## src/rtl/pipe_stage_hs_if.sv

```systemverilog
// Valid/ready handshake bundle for pipe_stage_hs.
// master drives the upstream beat and downstream ready; slave is the stage.
interface pipe_stage_hs_if #(
  parameter int PAYLOAD_W = 32
);
  logic                 in_valid;
  logic [PAYLOAD_W-1:0] in_data;
  logic                 out_up_ready;
  logic                 out_valid;
  logic [PAYLOAD_W-1:0] out_data;
  logic                 in_dn_ready;

  modport master (
    output in_valid, in_data, in_dn_ready,
    input  out_up_ready, out_valid, out_data
  );

  modport slave (
    input  in_valid, in_data, in_dn_ready,
    output out_up_ready, out_valid, out_data
  );
endinterface

```

## src/rtl/pipe_stage_hs.sv

```systemverilog
// Parametrised inter-stage pipeline register with valid/ready handshake,
// optional skid entry, stall hold, flush bubble and starvation counter.
module pipe_stage_hs #(
  parameter int PAYLOAD_W      = 32,
  parameter int SKID           = 1,
  parameter int CLEAR_ON_FLUSH = 1,
  parameter int CNT_W          = 16
) (
  input  logic             in_clk,
  input  logic             in_rst_n,
  pipe_stage_hs_if.slave   bus,
  input  logic             in_stall,
  input  logic             in_flush,
  input  logic             in_cnt_clr,
  output logic [CNT_W-1:0] out_bubble_cnt
);

  logic                 main_valid_q, main_valid_d;
  logic [PAYLOAD_W-1:0] main_data_q, main_data_d;
  logic [CNT_W-1:0]     cnt_q, cnt_d;
  logic                 up_ready;
  logic                 out_valid;
  logic                 accept;
  logic                 drain;

  assign out_valid = main_valid_q & ~in_stall;
  assign accept    = bus.in_valid & up_ready;
  assign drain     = out_valid & bus.in_dn_ready;

  assign bus.out_valid    = out_valid;
  assign bus.out_data     = main_data_q;
  assign bus.out_up_ready = up_ready;
  assign out_bubble_cnt   = cnt_q;

  generate
    if (SKID != 0) begin : g_skid
      logic                 skid_valid_q, skid_valid_d;
      logic [PAYLOAD_W-1:0] skid_data_q, skid_data_d;

      // Ready depends only on flops, stall and reset: no path from dn_ready.
      assign up_ready = in_rst_n & ~skid_valid_q & ~in_stall;

      always_comb begin
        main_valid_d = main_valid_q;
        main_data_d  = main_data_q;
        skid_valid_d = skid_valid_q;
        skid_data_d  = skid_data_q;
        if (in_flush) begin
          main_valid_d = 1'b0;
          skid_valid_d = 1'b0;
          if (CLEAR_ON_FLUSH != 0) begin
            main_data_d = '0;
            skid_data_d = '0;
          end
        end else if (drain) begin
          if (skid_valid_q) begin
            main_data_d  = skid_data_q;
            skid_valid_d = 1'b0;
          end else begin
            main_valid_d = accept;
            if (accept) main_data_d = bus.in_data;
          end
        end else if (accept) begin
          if (main_valid_q) begin
            skid_valid_d = 1'b1;
            skid_data_d  = bus.in_data;
          end else begin
            main_valid_d = 1'b1;
            main_data_d  = bus.in_data;
          end
        end
      end

      always_ff @(posedge in_clk or negedge in_rst_n) begin
        if (!in_rst_n) begin
          skid_valid_q <= 1'b0;
          skid_data_q  <= '0;
        end else begin
          skid_valid_q <= skid_valid_d;
          skid_data_q  <= skid_data_d;
        end
      end
    end else begin : g_noskid
      assign up_ready = in_rst_n & (~main_valid_q | bus.in_dn_ready)
                        & ~in_stall;

      always_comb begin
        main_valid_d = main_valid_q;
        main_data_d  = main_data_q;
        if (in_flush) begin
          main_valid_d = 1'b0;
          if (CLEAR_ON_FLUSH != 0) main_data_d = '0;
        end else if (drain) begin
          main_valid_d = accept;
          if (accept) main_data_d = bus.in_data;
        end else if (accept) begin
          main_valid_d = 1'b1;
          main_data_d  = bus.in_data;
        end
      end
    end
  endgenerate

  always_comb begin
    cnt_d = cnt_q;
    if (in_cnt_clr) begin
      cnt_d = '0;
    end else if (bus.in_dn_ready & ~out_valid & ~in_stall & ~(&cnt_q)) begin
      cnt_d = cnt_q + CNT_W'(1);
    end
  end

  always_ff @(posedge in_clk or negedge in_rst_n) begin
    if (!in_rst_n) begin
      main_valid_q <= 1'b0;
      main_data_q  <= '0;
      cnt_q        <= '0;
    end else begin
      main_valid_q <= main_valid_d;
      main_data_q  <= main_data_d;
      cnt_q        <= cnt_d;
    end
  end

endmodule
```

## src/flat_wrapper.sv

```systemverilog
// flat-port wrapper written by rule: the top's interface ports become plain ports
module pipe_stage_hs_flat 
#(
  parameter int PAYLOAD_W      = 32,
  parameter int SKID           = 1,
  parameter int CLEAR_ON_FLUSH = 1,
  parameter int CNT_W          = 16
)
  (in_clk, in_rst_n, in_stall, in_flush, in_cnt_clr, out_bubble_cnt, bus_in_valid, bus_in_data, bus_in_dn_ready, bus_out_up_ready, bus_out_valid, bus_out_data);
  pipe_stage_hs_if #(.PAYLOAD_W(PAYLOAD_W)) bus_i ();
  input  logic in_clk;
  input  logic in_rst_n;
  input  logic in_stall;
  input  logic in_flush;
  input  logic in_cnt_clr;
  output logic [CNT_W-1:0] out_bubble_cnt;
  input wire logic [$bits(bus_i.in_valid)-1:0] bus_in_valid;
  input wire logic [$bits(bus_i.in_data)-1:0] bus_in_data;
  input wire logic [$bits(bus_i.in_dn_ready)-1:0] bus_in_dn_ready;
  output wire logic [$bits(bus_i.out_up_ready)-1:0] bus_out_up_ready;
  output wire logic [$bits(bus_i.out_valid)-1:0] bus_out_valid;
  output wire logic [$bits(bus_i.out_data)-1:0] bus_out_data;
  assign bus_i.in_valid = bus_in_valid;
  assign bus_i.in_data = bus_in_data;
  assign bus_i.in_dn_ready = bus_in_dn_ready;
  assign bus_out_up_ready = bus_i.out_up_ready;
  assign bus_out_valid = bus_i.out_valid;
  assign bus_out_data = bus_i.out_data;
  pipe_stage_hs #(.PAYLOAD_W(PAYLOAD_W), .SKID(SKID), .CLEAR_ON_FLUSH(CLEAR_ON_FLUSH), .CNT_W(CNT_W)) u_core (.in_clk(in_clk), .in_rst_n(in_rst_n), .bus(bus_i), .in_stall(in_stall), .in_flush(in_flush), .in_cnt_clr(in_cnt_clr), .out_bubble_cnt(out_bubble_cnt));
endmodule
```

## config.mk

```make
export PLATFORM = ihp-sg13g2
export DESIGN_NAME = pipe_stage_hs_flat
export DESIGN_NICKNAME = d
export VERILOG_FILES = /design/src/rtl/pipe_stage_hs_if.sv /design/src/rtl/pipe_stage_hs.sv /design/src/flat_wrapper.sv
export SDC_FILE = /design/constraint.sdc
export NUM_CORES = 1
export LEC_CHECK = 0
export BUFFER_PORTS_ARGS = -buffer_cell sg13g2_buf_2
export CAP_MARGIN = 20
export CORE_UTILIZATION = 60
export DETAILED_ROUTE_END_ITERATION = 6
export PLACE_DENSITY = 0.85
export REMOVE_ABC_BUFFERS = 1
export SKIP_CTS_REPAIR_TIMING = 1
export SYNTH_ARGS = -nofsm -noshare
export SYNTH_HDL_FRONTEND = slang
export SYNTH_SLANG_ARGS = --single-unit
```

## constraint.sdc

```tcl
create_clock -name in_clk -period 2.4 [get_ports in_clk]
set_clock_uncertainty 0.05 [all_clocks]
set_input_delay 0.48 -clock in_clk [delete_from_list [all_inputs] [get_ports in_clk]]
set_output_delay 0.48 -clock in_clk [all_outputs]
set_load 0.05 [all_outputs]
```

; Word level (Yosys, flattened, before mapping)
; Index checks and enable logic that the tools add are counted.
[totals]
ff_bits = 82
latch_bits = 0
mem_bits_rw = 0
romBits = 0
inputBits = 39
output_inout_bits = 50
word_cells = 52
n_memories = 0
[classes]
addsub = 1
mul = 0
div_mod_pow = 0
n_lt_le_gt_ge = 0
n_eq_ne = 3
shifts = 0
muxes = 20
n_bitwise = 12
n_reduce_logical = 11
[ops]
columns = cell, n
row1 = two-way mux 32 bit, 10
row2 = two-way mux 16 bit, 2
row3 = "adder 16 x 1 -> 16 bit, second input constant", 1
row4 = AND reduction 16 bit, 1
row5 = nonzero test 3 bit, 3
row6 = AND 1 bit, 8
row7 = two-way mux 1 bit, 8
row8 = "!= test 3 bit, second input constant", 2
row9 = AND reduction 3 bit, 2
row10 = nonzero test 2 bit, 3
row11 = NOT 1 bit, 4
row12 = AND reduction 2 bit, 2
row13 = "!= test 2 bit, second input constant", 1

; Longest topological paths before layout
; Gate-level depths: netlist (run 1).
[depth]
word_depth = 8
mapped_depth = 8
depth_no_buf = 4

; Least setup slack after synthesis (run 1)
; Ideal clock, no wire load.
[synth_timing]
path_kind = in2reg
startpoint = in bus_in_dn_ready
endpoint = reg u_core.cnt_q[10], in the netlist u_core.out_bubble_cnt[10]
setup_ns = 0.122
arrival_ns = 1.231
required_time_ns = 2.228
path_slack_ns = 0.998
path_stages = 6
path_buffers = 2
cell_sequence = buf_2 nand2b_2 or3_1 buf_4 nor4_1 mux2_1
[synth_via]
elab_chain_len = 4
[synth_lines]
columns = item, line
row1 = from (decl), flat_wrapper.sv:19  ; input wire logic [$bits(bus_i.in_dn_ready)-1:0] bus_in_dn_ready;
row2 = AND 1 bit (3 in a row), pipe_stage_hs.sv:108  ; end else if (bus.in_dn_ready & ~out_valid & ~in_stall & ~(&cnt_q)) begin
row3 = nonzero test 2 bit (no line), --
row4 = to (signal assigned), pipe_stage_hs.sv:121  ; cnt_q <= cnt_d;
row5 = to (decl), pipe_stage_hs.sv:20  ; logic [CNT_W-1:0] cnt_q, cnt_d;
; Every way passes these cells.
; A chain may end at the register's enable or synchronous reset.

; Worst setup path after layout (run 1)
[layout_timing]
startpoint = reg u_core.main_valid_q
endpoint = out bus_out_valid
[layout_via]
elab_chain_len = 1
[layout_lines]
columns = item, line
row1 = from (decl), pipe_stage_hs.sv:18  ; logic main_valid_q, main_valid_d;
row2 = from (signal assigned), pipe_stage_hs.sv:119  ; main_valid_q <= main_valid_d;
row3 = AND 1 bit, pipe_stage_hs.sv:26  ; assign out_valid = main_valid_q & ~in_stall;
row4 = to (decl), flat_wrapper.sv:21  ; output wire logic [$bits(bus_i.out_valid)-1:0] bus_out_valid;
; Every way passes these cells.

==> flow_summary_export.csv, run 1 <==
group,metric,value,unit
run_status,status,"finished with violations",
run_status,failed_checks,"max-fanout violations",
detailed_routing,wl_metal2,8250,um
clock_tree,clock_sinks,82,
final_layout,final_common_cell,"buf_2",
final_layout,nNetsFinal,677,
critical_path,worstSetupPathType,"reg -> out",
min_path,hold-path-cell-count,2,
die,initial_core_util,63.1,%
final_layout,multi_input_area,3190,um^2
timing,finalWorstSetupSlack,807,ps
global_route,grt_pass1_vias,3959,
critical_path,regToRegStartpoint,"u_core.main_valid_q",
final_layout,layout_common_cells,"buf_2, dfrbpq_1, a21oi_1, nor3_1, nand2_1",
detailed_routing,drtIter0Drc,326,
final_layout,syn_to_final_growth,15.9,%
place,io_buffers,88,
timing,finalHoldViolations,0,
detailed_routing,maxUsedRoutingLayer,"Metal4",
critical_path,critPathBufInv,2,
pwr,power_frac_seq,63.2,%
die,coreArea,12500,um^2
pwr,power.total,3010,uW
pwr,power_leakage,0.253,uW
detailed_routing,routed_wirelength,15800,um
global_route,grt_overflow,0,
final_layout,fin_cells,650,
critical_path,path_max_fanout,8,
detailed_routing,routedWlPerCell,24.3,um
synth,ys_ff_latch,82,
synth,ys_seq_area_share,50.9,%
clock_tree,clockBufferDepth,2,
final_layout,seqCellArea,4020,um^2
timing,max_freq,628,MHz
place,dpl.cell_count,619,
timing,maxSlewViolCount,0,
timing,setup_violations,0,
timing,drv_fanout,1,
clock_tree,clk_pin_slew,40,ps
synth,syn_inst,512,
critical_path,cp.arrival,1060,ps
place,gp_congestion,0.515,
pwr,p_int,2480,uW
pwr,clkPwrFrac,29.5,%
detailed_routing,vias_per_cell,6.22,
synth,ys_warn_count,1,
pwr,ir_drop,2620,uV
place,place_ws,607,ps
pwr,power.density,329,nW/um^2
global_route,grt_pass1_wl,25200,um
critical_path,worstSetupStartpointType,"flop",
die,dieArea,22400,um^2
die,ios,89,
critical_path,reg2reg_depth,7,
die,core.rowCount,29,
critical_path,crit_cells,3,
synth,netlist_area,7900,um^2
critical_path,setup.worst_path.start,"u_core.main_valid_q",
detailed_routing,drt_first_pass_iters,5,
die,tap_cells,0,
timing,fin_crit_sh,66.4,%
final_layout,diodes,0,
pwr,p_sw_share,17.6,%
die,die_h,150,um
critical_path,critPathTopFamily,"buffers and inverters",
final_layout,post-route-util,73.1,%
final_layout,fill_cells,600,
die,dieWidth,150,um
global_route,grtUsageTotal,9.82,%
critical_path,cp-end-kind,"output port",
critical_path,cpMaxStageDelayCell,"buf_2",
synth,syn_avg_cell_area,15.4,um^2
timing,period_needed,1590,ps
critical_path,cp_slowest_stage_delay,210,ps
detailed_routing,drc,0,
flow_run,drv_cap,0,
place,dpl.hpwl,12400,um
detailed_routing,routed-wl-metal3,6850,um
final_layout,drive_gt1_share,17.2,%
clock_tree,h-tree-depth,4,
min_path,hold_path.class,"reg -> reg",
clock_tree,clock_latency,340,ps
timing,tightest_slew,359,ps
synth,ys_types,28,
pwr,power_frac_comb,7.4,%
min_path,hp-start,"u_core.g_skid.skid_data_q[20]",
clock_tree,root_buffer,"buf_4",
detailed_routing,wl_metal4,706,um
global_route,grt_max_degree,17,
detailed_routing,postRouteAntennaNets,0,
timing,rsz0062_at_grt,"no",
pwr,switchingPower,531,uW
timing,relSlewSlack,85.7,%
critical_path,crit_required,1870,ps
clock_tree,cts_buffers,17,
clock_tree,cts_tree,"done",
critical_path,crit_chain,"nor2b_1 -> buf_1 -> buf_2",
global_route,antenna_found_initial,0,
detailed_routing,num_vias,4046,
metal layers:
layer   GRT usage [%]  vias up
Metal1              -     2048
Metal5              0        -
Metal2           25.7     1822
Metal3           14.7      176
Metal4         0.0822        0
cell usage after synthesis:
cell type,number,area [um^2]
and3_1,32,406
dfrbpq_1,82,4020
xnor2_1,3,43.5
nor2_2,1,10.9
a21oi_1,73,662
buf_2,12,109
nor4_1,8,87.1
nor2_1,43,312
o21ai_1,6,54.4
nor3_2,2,32.7
nand4_1,5,54.4
nand3b_1,1,12.7
buf_1,21,152
and2_1,6,54.4
and4_1,1,14.5
nor2b_1,6,54.4
nand3_1,7,63.5
nand2b_2,1,14.5
a221oi_1,4,58.1
nor4_2,1,21.8
mux2_1,4,72.6
or3_1,1,12.7
buf_8,6,142
nand2_1,68,494
inv_1,43,234
nor3_1,70,635
or4_1,1,14.5
buf_4,4,58.1
area by class of cell:
cell class              instances  share of cell area (%)
inverters                      43                    2.56
clock buffers                  17                    4.28
flip-flops and latches         82                    43.9
repair buffers                150                    13.7
clock inverters                14                   0.832
multi-input cells             344                    34.8
registers in the layout (all words and copies together), names as in the netlist:
register / count
u_core.bus.out_data: 32
u_core.out_bubble_cnt: 16
u_core.main_valid_q: 1
u_core.g_skid.skid_data_q: 32
u_core.g_skid.skid_valid_q: 1
power by group through the flow:
stage               Clock [uW]  Combinational (uW)  Sequential [uW]
floorplan                    0                57.4             1970
global placement             0                 215             1920
detailed placement           0                 222             1920
CTS                        893                 223             1900
global route               953                 242             1900
finish                     887                 222             1900
worst reg2reg max path: cells and delay by family (launching register included):
family / cells / stage delay, ps
buf+inv: 3 / 490
simple gates: 4 / 660
flops: 1 / 190
path summary, 6_finish.rpt:
path,end,slack [ps]
setup / recovery,bus_out_valid,810
hold / removal,u_core.g_skid.skid_data_q[20],250
setup reg to reg,u_core.bus.out_data[2],900
hold reg to reg,u_core.g_skid.skid_data_q[20],250
max in group asynchronous,u_core.bus.out_data[29],1220
min in group asynchronous,u_core.out_bubble_cnt[13],500
logic make-up after synthesis:
| group | count (synthesis) | synth area share (%) |
|---|---|---|
| AND/OR/NAND/NOR | 254 | 29.1 |
| multiplexers | 4 | 0.919 |
| buffers and inverters | 86 | 8.80 |
| flip-flops | 82 | 50.9 |
| XOR/XNOR | 3 | 0.551 |
| AO/OA/AOI/OAI | 83 | 9.81 |
per-stage QoR:
| stage | hold slack [ps] | TNS (ps) | instance area [um^2] |
|---|---|---|---|
| after global routing | 233 | 0 | 9160 |
| after CTS | 247 | 0 | 9160 |
| after floorplan | 220 | -45580 | 7440 |
| final | 251 | 0 | 9160 |
| after global placement | 235 | 0 | 8690 |
| after detailed placement | 240 | 0 | 8690 |
(Power assumes the default switching activity.)
==> run 2, diff against run 1 <==
--- a/config.mk
+++ b/config.mk
@@ -7,9 +7,9 @@
 export LEC_CHECK = 0
 export BUFFER_PORTS_ARGS = -buffer_cell sg13g2_buf_2
 export CAP_MARGIN = 20
-export CORE_UTILIZATION = 60
+export CORE_UTILIZATION = 51
 export DETAILED_ROUTE_END_ITERATION = 6
-export PLACE_DENSITY = 0.85
+export PLACE_DENSITY = 0.77
 export REMOVE_ABC_BUFFERS = 1
 export SKIP_CTS_REPAIR_TIMING = 1
 export SYNTH_ARGS = -nofsm -noshare
==> constraint.sdc (replaced) <==
create_clock -name in_clk -period 1.4 [get_ports in_clk]
set_clock_uncertainty 0.05 [all_clocks]
set_input_delay 0.28 -clock in_clk [delete_from_list [all_inputs] [get_ports in_clk]]
set_output_delay 0.28 -clock in_clk [all_outputs]
set_load 0.05 [all_outputs]
==> run 2 against run 1 <==
Net effect:
- the flow still finishes with violations (max-fanout violations)
- first-iteration DRC count shrank 25%
- register-to-register slack lost 700 ps
- worst hold slack lost 200 ps
- total power grew 73%
- global-route usage shrank 1.1 points
- sequential cell count is the same
- largest cell class unchanged
==> flow_summary_export.csv, run 2 (synthesis results as in run 1) <==
group,metric,value,unit
pwr,p_sw_share,17.9,%
final_layout,nNetsFinal,697,
final_layout,fill_cells,780,
detailed_routing,drtIter0Drc,243,
detailed_routing,routed-wl-metal3,7090,um
timing,hold_ws,50.1,ps
global_route,grtUsageTotal,8.73,%
pwr,clkPwrFrac,29.6,%
final_layout,final_common_cell,"buf_2",
pwr,switchingPower,932,uW
detailed_routing,maxUsedRoutingLayer,"Metal4",
global_route,grt_pass1_vias,4090,
critical_path,cp.arrival,1020,ps
clock_tree,root_buffer,"buf_4",
timing,relSlewSlack,89.5,%
final_layout,syn_to_final_growth,20.3,%
critical_path,cpMaxStageDelayCell,"dfrbpq_2",
final_layout,layout_common_cells,"buf_2, dfrbpq_1, a21oi_1, nor3_1, nand2_1",
final_layout,seqCellArea,4020,um^2
detailed_routing,postRouteAntennaNets,0,
pwr,power_frac_comb,7.7,%
flow_run,drv_cap,0,
die,ios,89,
die,dieWidth,159,um
pwr,power.density,547,nW/um^2
global_route,antenna_found_initial,0,
global_route,grt_max_degree,17,
die,core.rowCount,32,
min_path,hold_path.class,"in -> reg",
die,dieArea,25400,um^2
detailed_routing,vias_per_cell,5.92,
final_layout,diodes,0,
place,gp_congestion,0.516,
detailed_routing,drc,0,
critical_path,crit_required,1070,ps
timing,drv_fanout,1,
timing,setup_violations,0,
global_route,grt_pass1_wl,26200,um
timing,fin_crit_sh,96.2,%
detailed_routing,wl_metal4,501,um
clock_tree,cts_tree,"done",
detailed_routing,routed_wirelength,15800,um
detailed_routing,routedWlPerCell,23.6,um
pwr,ir_drop,16900,uV
pwr,power_frac_seq,62.7,%
timing,finalHoldViolations,0,
timing,tightest_slew,263,ps
die,coreArea,15000,um^2
clock_tree,clock_latency,340,ps
die,initial_core_util,52.7,%
clock_tree,h-tree-depth,4,
timing,period_needed,1350,ps
detailed_routing,wl_metal2,8240,um
clock_tree,clock_sinks,82,
detailed_routing,drt_first_pass_iters,4,
critical_path,cp-end-kind,"output port",
critical_path,crit_chain,"nor2b_2 -> buf_2 -> buf_8 -> buf_4",
final_layout,multi_input_area,3190,um^2
timing,max_freq,742,MHz
pwr,p_int,4270,uW
place,dpl.hpwl,12400,um
clock_tree,clockBufferDepth,2,
global_route,grt_overflow,0,
timing,maxSlewViolCount,0,
critical_path,worstSetupStartpointType,"flop",
pwr,power_leakage,0.393,uW
place,io_buffers,88,
detailed_routing,num_vias,3964,
clock_tree,cts_buffers,17,
critical_path,worstSetupPathType,"reg -> out",
run_status,status,"finished with violations",
clock_tree,clk_pin_slew,40,ps
die,die_h,159,um
final_layout,drive_gt1_share,21.2,%
critical_path,cp_slowest_stage_delay,210,ps
run_status,failed_checks,"max-fanout violations",
final_layout,post-route-util,63.4,%
timing,tns,0,ps
die,tap_cells,0,
critical_path,path_max_fanout,8,
[run 2: per-layer routing]
| layer | vias to the layer above | global-route usage, % |
|---|---|---|
| Metal1 | 2086 | - |
| Metal2 | 1776 | 22.2 |
| Metal3 | 102 | 13.6 |
| Metal4 | 0 | 0.0888 |
| Metal5 | - | 0 |
[run 2: worst paths after layout]
kind                                               start                       endpoint  slack [ps]  cells past startpoint
setup / recovery                     u_core.main_valid_q                  bus_out_valid          50                      4
hold / removal                                  in_flush  u_core.g_skid.skid_data_q[21]          50                      2
setup reg to reg                u_core.out_bubble_cnt[8]      u_core.out_bubble_cnt[14]         200                      4
hold reg to reg            u_core.g_skid.skid_data_q[25]  u_core.g_skid.skid_data_q[25]         240                      2
max in group asynchronous                       in_rst_n        u_core.bus.out_data[12]         500                      4
min in group asynchronous                       in_rst_n      u_core.out_bubble_cnt[15]         260                      2
[run 2: area by class of cell]
type                       instances  area share, %
multi-input combinational        344           33.6
inverter                          43           2.46
clock buffer                      17           4.13
timing repair buffer             170           16.7
clock inverter                    14          0.802
sequential                        82           42.3
[run 2: through the flow]
stage / area (um^2) / setup slack, ps / power (uW) / cells
finish: 9500 / 53.1 / 5200 / 670
floorplan: 7440 / -2110 / 3480 / 469
detailed placement: 9010 / 56.1 / 3690 / 638
global route: 9500 / -7.25 / 5370 / 670
CTS: 9480 / -111 / 5230 / 669
global placement: 9010 / 83.5 / 3690 / 638
[run 2: critical path, delay by kind of cell, from the launching register on]
| kind | cells | cell delay, ps |
|---|---|---|
| simple gates | 1 | 130 |
| flops | 1 | 210 |
| buf+inv | 3 | 330 |
[run 2: power by group through the flow]
| stage | logic (uW) | clock network (uW) | registers, uW |
|---|---|---|---|
| floorplan | 98.3 | 0 | 3380 |
| global placement | 393 | 0 | 3290 |
| detailed placement | 401 | 0 | 3290 |
| CTS | 403 | 1570 | 3260 |
| global route | 439 | 1670 | 3260 |
| finish | 402 | 1540 | 3260 |
==> run 3, diff against run 2 <==
==> constraint.sdc (replaced) <==
create_clock -name in_clk -period 1.4 [get_ports in_clk]
set_clock_uncertainty 0.05 [all_clocks]
set_input_delay 0.21 -clock in_clk [delete_from_list [all_inputs] [get_ports in_clk]]
set_output_delay 0.21 -clock in_clk [all_outputs]
set_load 0.05 [all_outputs]
==> run 3 against run 2 <==
Net effect:
- the flow still finishes with violations (max-fanout violations)
- register-to-register slack got worse by 110 ps
- worst hold slack got worse by 38 ps
- sequential cell count unchanged
- worst setup slack improved by 26 ps
- final area increased by 3.0%
- sequential power about the same
==> flow_summary_export.csv, run 3 (synthesis results as in run 1) <==
group,metric,value,unit
critical_path,crit_required,1140,ps
critical_path,setup.worst_path.start,"u_core.main_valid_q",
clock_tree,clk_pin_slew,40,ps
timing,finalWorstSetupSlack,78.9,ps
critical_path,worstSetupPathType,"reg -> out",
critical_path,regToRegStartpoint,"u_core.main_valid_q",
critical_path,crit_chain,"nor2b_2 -> buf_8 -> buf_4 -> buf_8 -> buf_8",
die,initial_core_util,52.7,%
final_layout,syn_to_final_growth,23.9,%
critical_path,cp-end-kind,"output port",
timing,drv_fanout,1,
timing,relSlewSlack,88.2,%
critical_path,path_max_fanout,7,
timing,max_freq,757,MHz
detailed_routing,postRouteAntennaNets,0,
final_layout,diodes,0,
final_layout,drive_gt1_share,18.3,%
final_layout,multi_input_area,3190,um^2
detailed_routing,wl_metal4,457,um
detailed_routing,routedWlPerCell,23.2,um
place,io_buffers,88,
detailed_routing,num_vias,4143,
critical_path,critPathTopFamily,"buffers and inverters",
min_path,hold_path.class,"in -> reg",
global_route,grt_max_degree,17,
final_layout,nNetsFinal,721,
place,dpl.hpwl,12300,um
pwr,power_leakage,0.382,uW
timing,hold_ws,12.5,ps
pwr,power.density,533,nW/um^2
timing,tightest_slew,296,ps
critical_path,critPathMostFrequentCell,"buf_8",
die,ios,89,
die,dieArea,25400,um^2
die,coreArea,15000,um^2
global_route,grt_pass1_vias,4157,
run_status,status,"finished with violations",
timing,period_needed,1320,ps
final_layout,final_common_cell,"buf_2",
timing,setup_violations,0,
critical_path,cp_slowest_stage_delay,200,ps
timing,maxSlewViolCount,0,
die,dieWidth,159,um
critical_path,reg2reg_depth,8,
global_route,grt_overflow,0,
final_layout,seqCellArea,4020,um^2
timing,rsz0062_at_grt,"no",
flow_run,drv_cap,0,
pwr,ir_drop,17900,uV
clock_tree,cts_buffers,17,
critical_path,critPathBufInv,4,
clock_tree,clock_latency,340,ps
final_layout,fill_cells,748,
die,die_h,159,um
critical_path,cp.arrival,1060,ps
detailed_routing,drtIter0Drc,186,
critical_path,cpMaxStageDelayCell,"dfrbpq_2",
detailed_routing,routed-wl-metal3,7140,um
clock_tree,cts_tree,"done",
place,dpl.cell_count,634,
place,place_ws,45.2,ps
final_layout,fin_cells,694,
global_route,antenna_found_initial,0,
detailed_routing,drc,0,
run_status,failed_checks,"max-fanout violations",
min_path,hp-start,"bus_in_data[9]",
clock_tree,root_buffer,"buf_4",
clock_tree,clockBufferDepth,2,
global_route,grtUsageTotal,8.59,%
final_layout,layout_common_cells,"buf_2, dfrbpq_1, a21oi_1, nor3_1, nand2_1",
critical_path,worstSetupStartpointType,"flop",
detailed_routing,drt_first_pass_iters,4,
timing,fin_crit_sh,94.4,%
die,tap_cells,0,
detailed_routing,vias_per_cell,5.97,
global_route,grt_pass1_wl,25700,um
die,core.rowCount,32,
clock_tree,h-tree-depth,4,
timing,finalHoldViolations,0,
place,gp_congestion,0.512,
critical_path,crit_cells,5,
min_path,hold-path-cell-count,3,
clock_tree,clock_sinks,82,
detailed_routing,wl_metal2,8480,um
detailed_routing,routed_wirelength,16100,um
==> run 3: cell types whose count changed in the layout (fill, tap and decap cells not counted), sizes merged <==
| cell | before | now |
|---|---|---|
| buf | 187 | 186 |
| dlygate4sd3 | 0 | 25 |
==> run 3: metal layers <==
layer,vias up,global-route usage (%),part of all wire [%]
Metal4,2,0.160,2.8
Metal3,116,13.3,44
Metal2,1885,21.9,53
Metal1,2140,-,-
Metal5,-,0,0
==> run 3: per-stage QoR <==
step                utilization [%]  TNS (ps)  area, um^2  total power (uW)
floorplan                         -   -100850        7440              3480
global placement               59.0         0        8830              3670
detailed placement             59.0         0        8830              3680
CTS                            62.1      -155        9300              5200
global route                   65.3         0        9790              5380
finish                         65.3         0        9790              5220
==> run 3: final timing paths <==
kind / endpoint / slack [ps]
hold / removal: u_core.g_skid.skid_data_q[9] / 10
setup / recovery: bus_out_valid / 80
max in group asynchronous: u_core.bus.out_data[2] / 530
hold reg to reg: u_core.g_skid.skid_data_q[12] / 250
min in group asynchronous: u_core.out_bubble_cnt[8] / 220
setup reg to reg: u_core.bus.out_data[11] / 90
==> run 3: final cells by class <==
cell class	count	share of cell area, %
clock buffers	17	4.00
clock inverters	14	0.779
inverters	43	2.39
multi-input cells	344	32.6
flip-flops and latches	82	41.1
repair buffers	194	19.2
==> run 3: report_power, final <==
part / total (uW) / switching, uW / internal (uW)
sequential: 3260 / 21.8 / 3240
clock: 1520 / 628 / 892
combinational: 434 / 269 / 166
==> run 3: worst register-to-register path, stage by stage, from the launching register on <==
cell	delay [ps]
dfrbpq_2	200
nor2b_2	140
buf_8	100
buf_1	90
buf_1	120
buf_1	180
and3_1	160
nor3_1	40
nor3_1	90
